==> src/rtl/data_register_file.sv <==
// Parametrised operand store: two registered read ports with write bypass and a
// hardware clear sequencer that initialises every entry after reset or on request.
module data_register_file #(
  parameter int unsigned            DATA_WIDTH  = 8,
  parameter int unsigned            ADDR_WIDTH  = 8,
  parameter logic [DATA_WIDTH-1:0]  CLEAR_VALUE = '0
) (
  input  logic                  clock,
  input  logic                  reset,
  input  logic                  enable_write,
  input  logic [ADDR_WIDTH-1:0] write_addr,
  input  logic [DATA_WIDTH-1:0] write_data,
  input  logic                  read_enable_a,
  input  logic [ADDR_WIDTH-1:0] read_addr_a,
  output logic [DATA_WIDTH-1:0] read_data_a,
  output logic                  read_valid_a,
  input  logic                  read_enable_b,
  input  logic [ADDR_WIDTH-1:0] read_addr_b,
  output logic [DATA_WIDTH-1:0] read_data_b,
  output logic                  read_valid_b,
  input  logic                  clear_request,
  output logic                  ready,
  output logic                  write_error
);

  localparam int unsigned DEPTH = 2 ** ADDR_WIDTH;
  localparam logic [ADDR_WIDTH-1:0] LastAddr = ADDR_WIDTH'(DEPTH - 1);

  typedef enum logic {StClear, StReady} state_e;

  state_e                state_q;
  logic [ADDR_WIDTH-1:0] ptr_q;
  logic                  ready_q;
  logic                  write_error_q;
  logic                  valid_a_q, valid_b_q;
  logic [DATA_WIDTH-1:0] data_a_q, data_b_q;
  logic [DATA_WIDTH-1:0] mem_q [DEPTH];

  logic                  write_accept;
  logic                  clear_write;
  logic                  fire_a, fire_b;
  logic [DATA_WIDTH-1:0] sel_a, sel_b;

  always_comb begin
    write_accept = enable_write & (state_q == StReady) & ~clear_request;
    clear_write  = (state_q == StClear);
    fire_a       = read_enable_a & ready_q & ~clear_request;
    fire_b       = read_enable_b & ready_q & ~clear_request;
    // A write landing on the same edge wins over the stale array content.
    sel_a = (write_accept && (write_addr == read_addr_a)) ? write_data : mem_q[read_addr_a];
    sel_b = (write_accept && (write_addr == read_addr_b)) ? write_data : mem_q[read_addr_b];
  end

  always_ff @(posedge clock) begin
    if (reset) begin
      state_q       <= StClear;
      ptr_q         <= '0;
      ready_q       <= 1'b0;
      write_error_q <= 1'b0;
      valid_a_q     <= 1'b0;
      valid_b_q     <= 1'b0;
      data_a_q      <= '0;
      data_b_q      <= '0;
    end else begin
      write_error_q <= enable_write & ~write_accept;
      valid_a_q     <= fire_a;
      valid_b_q     <= fire_b;
      if (fire_a) data_a_q <= sel_a;
      if (fire_b) data_b_q <= sel_b;
      unique case (state_q)
        StClear: begin
          if (ptr_q == LastAddr) begin
            state_q <= StReady;
            ready_q <= 1'b1;
            ptr_q   <= '0;
          end else begin
            ptr_q <= ptr_q + ADDR_WIDTH'(1);
          end
        end
        StReady: begin
          if (clear_request) begin
            state_q <= StClear;
            ready_q <= 1'b0;
            ptr_q   <= '0;
          end
        end
        default: state_q <= StClear;
      endcase
    end
  end

  // Array has no reset; the sequencer overwrites every entry instead.
  always_ff @(posedge clock) begin
    if (!reset) begin
      if (clear_write) begin
        mem_q[ptr_q] <= CLEAR_VALUE;
      end else if (write_accept) begin
        mem_q[write_addr] <= write_data;
      end
    end
  end

  assign read_data_a  = data_a_q;
  assign read_valid_a = valid_a_q;
  assign read_data_b  = data_b_q;
  assign read_valid_b = valid_b_q;
  assign ready        = ready_q;
  assign write_error  = write_error_q;

endmodule

==> config.mk <==
export PLATFORM = asap7
export DESIGN_NAME = data_register_file
export DESIGN_NICKNAME = d
export VERILOG_FILES = /design/src/rtl/data_register_file.sv
export SDC_FILE = /design/constraint.sdc
export NUM_CORES = 2
export LEC_CHECK = 0
export BUFFER_PORTS_ARGS = -buffer_cell BUFx2_ASAP7_75t_R
export CORE_MARGIN = 0.75
export CORE_UTILIZATION = 40
export CORNER = WC
export DETAILED_ROUTE_END_ITERATION = 10
export GPL_ROUTABILITY_DRIVEN = 0
export RECOVER_POWER = 25
export SLEW_MARGIN = 5
export SYNTH_ARGS = -nofsm -noshare
export SYNTH_HDL_FRONTEND = slang
export SYNTH_SLANG_ARGS = --single-unit
==> constraint.sdc <==
# times in ps, capacitances in fF
create_clock -name clock -period 1041 [get_ports clock]
set_clock_uncertainty 15 [all_clocks]
set_input_delay 312.3 -clock clock [delete_from_list [all_inputs] [get_ports clock]]
set_output_delay 312.3 -clock clock [all_outputs]
set_load 1 [all_outputs]
Word level (Yosys, flattened, before mapping)
Memory sizes are Yosys's and may differ from the RTL's. A register that Yosys moved wholly into a read port is not among the register bits.
Index checks and enable logic that the tools add are counted.
{"block": "op_classes", "bitwise": 12, "n_mux": 21, "n_reduce_logical": 2, "addsub": 1, "eq_ne": 5}
{"cell": "$mux W8", "n": 6}
{"cell": "$eq A8 B8 Y1", "n": 2}
{"cell": "$pmux W8 S2", "n": 1}
{"cell": "$mux W1", "n": 12}
{"cell": "$and A1 B1 Y1", "n": 9}
{"cell": "$add A8 B1 Y8 const B", "n": 1}
{"cell": "$eq A8 B8 Y1 const B", "n": 1}
{"cell": "$reduce_or A8 Y1", "n": 1}
{"cell": "$pmux W1 S2", "n": 2}
{"cell": "$not A1 Y1", "n": 3}
{"cell": "$ne A2 B1 Y1 const B", "n": 1}
{"cell": "$ne A2 B2 Y1 const B", "n": 1}
{"cell": "$reduce_and A2 Y1", "n": 1}
{"block": "totals", "ram_bits": 2048, "n_memories": 1, "out_inout_bits": 20, "ff_bits": 31, "inputBits": 38}
{"name": "mem_q", "depth": 256, "width": 8, "read_ports": 2, "rd_ports_with_merged_regs": 2, "write_ports": 1, "line": "37", "rtl": "logic [DATA_WIDTH-1:0] mem_q [DEPTH];"}

Longest topological paths before layout
{"block": "depth", "depth_word": 8, "mapped_depth": 13}

Worst setup path before layout
Ideal clock, no wire load.
{"block": "synth_timing", "path_kind": "input-to-reg", "startpoint": "in reset", "endpoint": "mem mem_q[55][7]", "path_buffers": 4, "stages": 11, "path_slack_ps": 227.5, "t_arrival_ps": 770.2, "t_required_ps": 997.7, "path_cell_list": "BUFx6f INVx4 AND4x2 BUFx3 OAI21x1 NAND2x2 NOR2x2 BUFx12f NAND2x2 BUFx3 OA21x2"}
{"block": "synth_between", "elab_chain_len": 4, "elab_cells_between_ends": 8}
{"item": "from (decl)", "line": "9", "rtl": "input logic reset,"}
{"item": "$mux W1", "line": "94", "rtl": "if (!reset) begin"}
{"item": "$mux W1 (implied by the code)", "line": "98", "rtl": "mem_q[write_addr] <= write_data;"}
{"item": "$reduce_or A8 Y1 (no source line)"}
{"item": "$mux W8 (no source line) or $mux W1 (tied branches)"}
{"item": "to (decl)", "line": "37"}
Several ways; a longest one is shown, not always the timed one.

Final worst setup path
{"block": "layout_timing", "startpoint": "in reset", "endpoint": "mem mem_q[163][7]"}
The elaborated chain is that of the path after synthesis.

==> impl.org <==
** Placed design
- Once placement completed, the tool counted placed cells totaling roughly 15000.
- Detailed Place HPWL :: about 40000 um
- Buffers added on ports :: between 50 and 60
- Once placement finished, the instance area stood at 0.00175 mm^2.

** Clock tree
- Once the clock tree was built, the setup fixing pass inserted 0 buffers.
- Number of resized instances in the post-cts repair step :: 0
- Hold Buf Count CTS :: 0
- The clock passes through at most 4 buffers.
- Clock tree from TritonCTS :: done
- Clock-pin slew was measured on the worst setup and hold paths at about 22 ps.
- Buffer type at the clock tree root :: BUFx16f_ASAP7_75t_R
- # clock sinks :: approximately 2100
- Number of levels the H-tree was split into :: 3
- CTS Buf Count :: 125
- At the later pin of the worst-skew pair, clock insertion delay measures between 150 and 200 ps.

** GRT
- Summed over all layers, the global routing overflow is 0.
- Maximum number of pins on one net before global-route repair :: 80
- Global routing used between 10% and 20% of the available tracks across all layers.
- The number of global-route vias before repair is between 100k and 150k.
- Global-route wire length before repair :: ~80000 um

** Run status
- Failing checks :: max-slew violations
- The run finished, with violations left.

** Pwr
- Max VDD drop :: 0.00177 V
- Internal Power :: roughly 3.3 mW
- Combinational cells account for about an eighth of the total power.
- Leakage power :: around 23000 nW
- In this run the power density over the cells is between 2000 and 2500 mW/mm^2.
- Net switching power of the design :: between 1 and 1.5 mW
- Clk network pwr share :: between 40% and 50%
- Registers are responsible for ~45% of the overall power.
- Switching Fraction :: 24.0%
- Overall power consumption :: approximately 4.4 mW

** Setup path
- Category of the worst setup path capture point :: register
- Reg2reg path depth :: 9
- The critical path is of the in2reg type.
- In this run the worst path has a maximum fanout of 18.
- STA puts the critical path data required time at 1191 ps.
- STA classifies the critical path startpoint as a primary input.
- Arrival time of the worst setup path :: 1092 ps

** STA
- Setup-violating endpoint count in the final report :: 0
- Measured against its own limit, the worst slew margin works out to -11.9%.
- Unrepaired setup endpoints after global routing :: false
- Maximum clock frequency :: ~1100 MHz
- Count of pins over their slew limit :: 60
- Final hold analysis gives a worst-case slack of slightly above 80 ps.
- The routed design could run at a clock period as short as between 900 and 1000 ps.
- The final critical path takes up 90.5% of the cycle.
- Setup total negative slack on the finished layout was measured at 0 ps.
- At the pin with the least slew margin, the transition time is about 360 ps.
- Hold Fails Final Rpt :: 0

** Logic synthesis
- The largest total area in the synthesized netlist belongs to DFFHQNx1_ASAP7_75t_R.
- Distinct cell type count of the synthesized netlist :: 48
- The synthesized design contains ~2100 register bits.
- In the synthesized netlist the async set-or-reset flop fraction comes to 0%.
- Fraction of post-synthesis cell area in the top cell type by area :: between 30 and 40%
- Mean instance size in the synthesized netlist :: 0.121 um^2
- In this run the cell area of the synthesized design comes to 0.00178 mm^2.
- Predominant post-synthesis flop cell :: DFFHQNx1_ASAP7_75t_R
- Sorting the synthesized cells by area gives the leading types as DFFHQNx1_ASAP7_75t_R, AO21x1_ASAP7_75t_R, OA211x2_ASAP7_75t_R.
- The share of the Yosys chip area taken by registers is ~34%.
- Number of instances in the synthesized netlist :: between 10000 and 15000
- The number of nets in the synthesized netlist is 14808.
- Yosys warnings :: 1

** Route
- DR WL M3 :: 27700 um
- M4 wire length :: between 8000 and 9000 um
- For this block, wires on M2 add up to 21900 um.
- Pre-antenna DRT Iters :: 5
- The detailed router finished its first iteration with between 3000 and 4000 violations.
- Using the TritonRoute via totals, the vias-per-cell ratio works out to around 9.4.
- In this run the remaining antenna-violating nets after routing total 0.
- Total wire length after detailed routing :: ~60000 um
- For this run, design rule violations remaining after detail routing come to 0.
- Dividing the detail-routed wire length by the instance count gives between 4 and 5 um.
- The final route contains about 140k vias.

** Floorplan
- The die is roughly 68 um tall.
- The initial utilization of the core area, before any placement, comes to 40.2%.
- FP Rows :: about 250
- 58 I/O pins were placed.
- The floorplan step set the die width to around 70 um.
- DIE AREA :: around 0.0047 mm^2
- Standard cell core area :: 0.00443 mm^2

** Run
- Max-cap violations in this run came to 0.

** Final layout
- The net count of the finished layout is roughly 14000.
- The finished layout holds roughly 15000 standard cells, fillers aside.
- After routing the design area is 0.00182 mm^2.
- The number of antenna diodes in the final layout is 0.
- Relative to the synthesized area, the layout overhead comes to 2.27%.
- Share of post-route cells with drive strength above 1 :: 30.2%

** Min path
- The min-delay analysis places its worst path in the category reg2reg.
- Counting instances, the worst hold path has a depth of 2.
[worst max-delay path: stages]
cell and delay [ps]:
BUFx2_ASAP7_75t_R 50, INVx4_ASAP7_75t_R 19, AND4x1_ASAP7_75t_R 127, AO32x1_ASAP7_75t_R 75, NAND2x1_ASAP7_75t_R 38, NOR2x1_ASAP7_75t_R 139, BUFx2_ASAP7_75t_R 147, AND2x4_ASAP7_75t_R 88
NOR2x1_ASAP7_75t_R 27, AO21x1_ASAP7_75t_R 35
[cell usage in the layout, fill, tap and decap left out, types with 52 or more instances in the layout]
| cell type | synthesis | final |
|---|---|---|
| OA21x2_ASAP7_75t_R | 1032 | 1032 |
| INVx1_ASAP7_75t_R | 1071 | 1063 |
| BUFx2_ASAP7_75t_R | 1044 | 383 |
| OR4x1_ASAP7_75t_R | 199 | 199 |
| OA211x2_ASAP7_75t_R | 1574 | 1574 |
| BUFx24_ASAP7_75t_R | 0 | 129 |
| OA33x2_ASAP7_75t_R | 115 | 115 |
| OAI21x1_ASAP7_75t_R | 86 | 86 |
| NAND2x1_ASAP7_75t_R | 2078 | 2090 |
| OR2x2_ASAP7_75t_R | 186 | 186 |
| AO21x1_ASAP7_75t_R | 2266 | 2266 |
| AND2x2_ASAP7_75t_R | 189 | 255 |
| AND3x1_ASAP7_75t_R | 313 | 313 |
| BUFx5_ASAP7_75t_R | 0 | 68 |
| AO221x1_ASAP7_75t_R | 125 | 125 |
| OA221x2_ASAP7_75t_R | 52 | 52 |
| AND2x4_ASAP7_75t_R | 141 | 75 |
| DFFHQNx1_ASAP7_75t_R | 2095 | 2095 |
| AOI211x1_ASAP7_75t_R | 111 | 111 |
| NOR2x1_ASAP7_75t_R | 1446 | 1452 |
| BUFx6f_ASAP7_75t_R | 67 | 161 |
| OR3x1_ASAP7_75t_R | 69 | 70 |
| BUFx3_ASAP7_75t_R | 280 | 92 |
[synthesized netlist by cell type (4+ instances only)]
cell,instances
AND2x2_ASAP7_75t_R,189
AND2x4_ASAP7_75t_R,141
AND3x1_ASAP7_75t_R,313
AND4x1_ASAP7_75t_R,4
AO211x2_ASAP7_75t_R,9
AO21x1_ASAP7_75t_R,2266
AO221x1_ASAP7_75t_R,125
AO222x2_ASAP7_75t_R,4
AO22x1_ASAP7_75t_R,4
AO31x2_ASAP7_75t_R,4
AO32x1_ASAP7_75t_R,47
AO33x2_ASAP7_75t_R,18
AOI211x1_ASAP7_75t_R,111
AOI21x1_ASAP7_75t_R,19
BUFx12f_ASAP7_75t_R,6
BUFx2_ASAP7_75t_R,1044
BUFx3_ASAP7_75t_R,280
BUFx4f_ASAP7_75t_R,30
BUFx6f_ASAP7_75t_R,67
DFFHQNx1_ASAP7_75t_R,2095
INVx1_ASAP7_75t_R,1071
NAND2x1_ASAP7_75t_R,2078
NAND2x2_ASAP7_75t_R,37
NAND3x1_ASAP7_75t_R,5
NOR2x1_ASAP7_75t_R,1446
NOR2x2_ASAP7_75t_R,8
OA211x2_ASAP7_75t_R,1574
OA21x2_ASAP7_75t_R,1032
OA221x2_ASAP7_75t_R,52
OA31x2_ASAP7_75t_R,4
OA33x2_ASAP7_75t_R,115
OAI21x1_ASAP7_75t_R,86
OR2x2_ASAP7_75t_R,186
OR3x1_ASAP7_75t_R,69
OR4x1_ASAP7_75t_R,199
XOR2x2_ASAP7_75t_R,9
[layout make-up]
cell class	count	area, um^2
fill	21804	2610
tap	740	21.6
timing repair buffer	695	67.4
clock inverter	33	4.37
multi-input combinational	10172	1000
sequential	2095	611
clock buffer	194	66.9
inverter	1076	47.6
[routing by layer]
| layer | track usage [%] | vias to the layer above | share of wire [%] |
|---|---|---|---|
| M3 | 28.7 | 11200 | 46 |
| M2 | 35.1 | 80206 | 36 |
| M1 | - | 49564 | - |
| M4 | 5.54 | 736 | 15 |
| M6 | 0.0491 | 11 | 0.070 |
| M5 | 2.45 | 34 | 2.6 |
| M7 | 0.136 | - | 0.13 |
[sequential cells by signal, indices dropped and copies added, names as in the netlist, named ones only]
signal	cells
ready	1
read_valid_b	1
ptr_q	8
mem_q	2048
state_q	1
read_valid_a	1
write_error	1
[power by group through the flow]
stage	clock network [mW]	registers, mW	logic (mW)
final	1.87	1.94	0.539
after global routing	1.93	1.94	0.548
after CTS	1.87	1.94	0.529
after detailed placement	0	2.00	0.528
after global placement	0	2.00	0.528
after floorplan	0	2.00	0.408
[through the flow]
| stage | utilization [%] | setup WS (ps) |
|---|---|---|
| after global routing | 41.1 | 110 |
| after detailed placement | 39.6 | 46.6 |
| after floorplan | - | 227 |
| after global placement | 39.6 | 50.2 |
| final | 41.1 | 99.1 |
| after CTS | 41.2 | 210 |
[cell families after synthesis]
group / synth area share [%]
XOR/XNOR: 0.0901
buffers and inverters: 9.14
AND/OR/NAND/NOR: 23.8
flip-flops: 34.3
AO/OA/AOI/OAI: 32.6
[path summary, 6_finish.rpt]
kind,startpoint,endpoint,slack (ps)
setup / recovery,reset,mem_q[163][7],99
hold reg to reg,register,register,82
setup reg to reg,state_q,mem_q[163][7],101
hold / removal,register,register,82
Note: power is estimated with default switching activity, not from simulation.
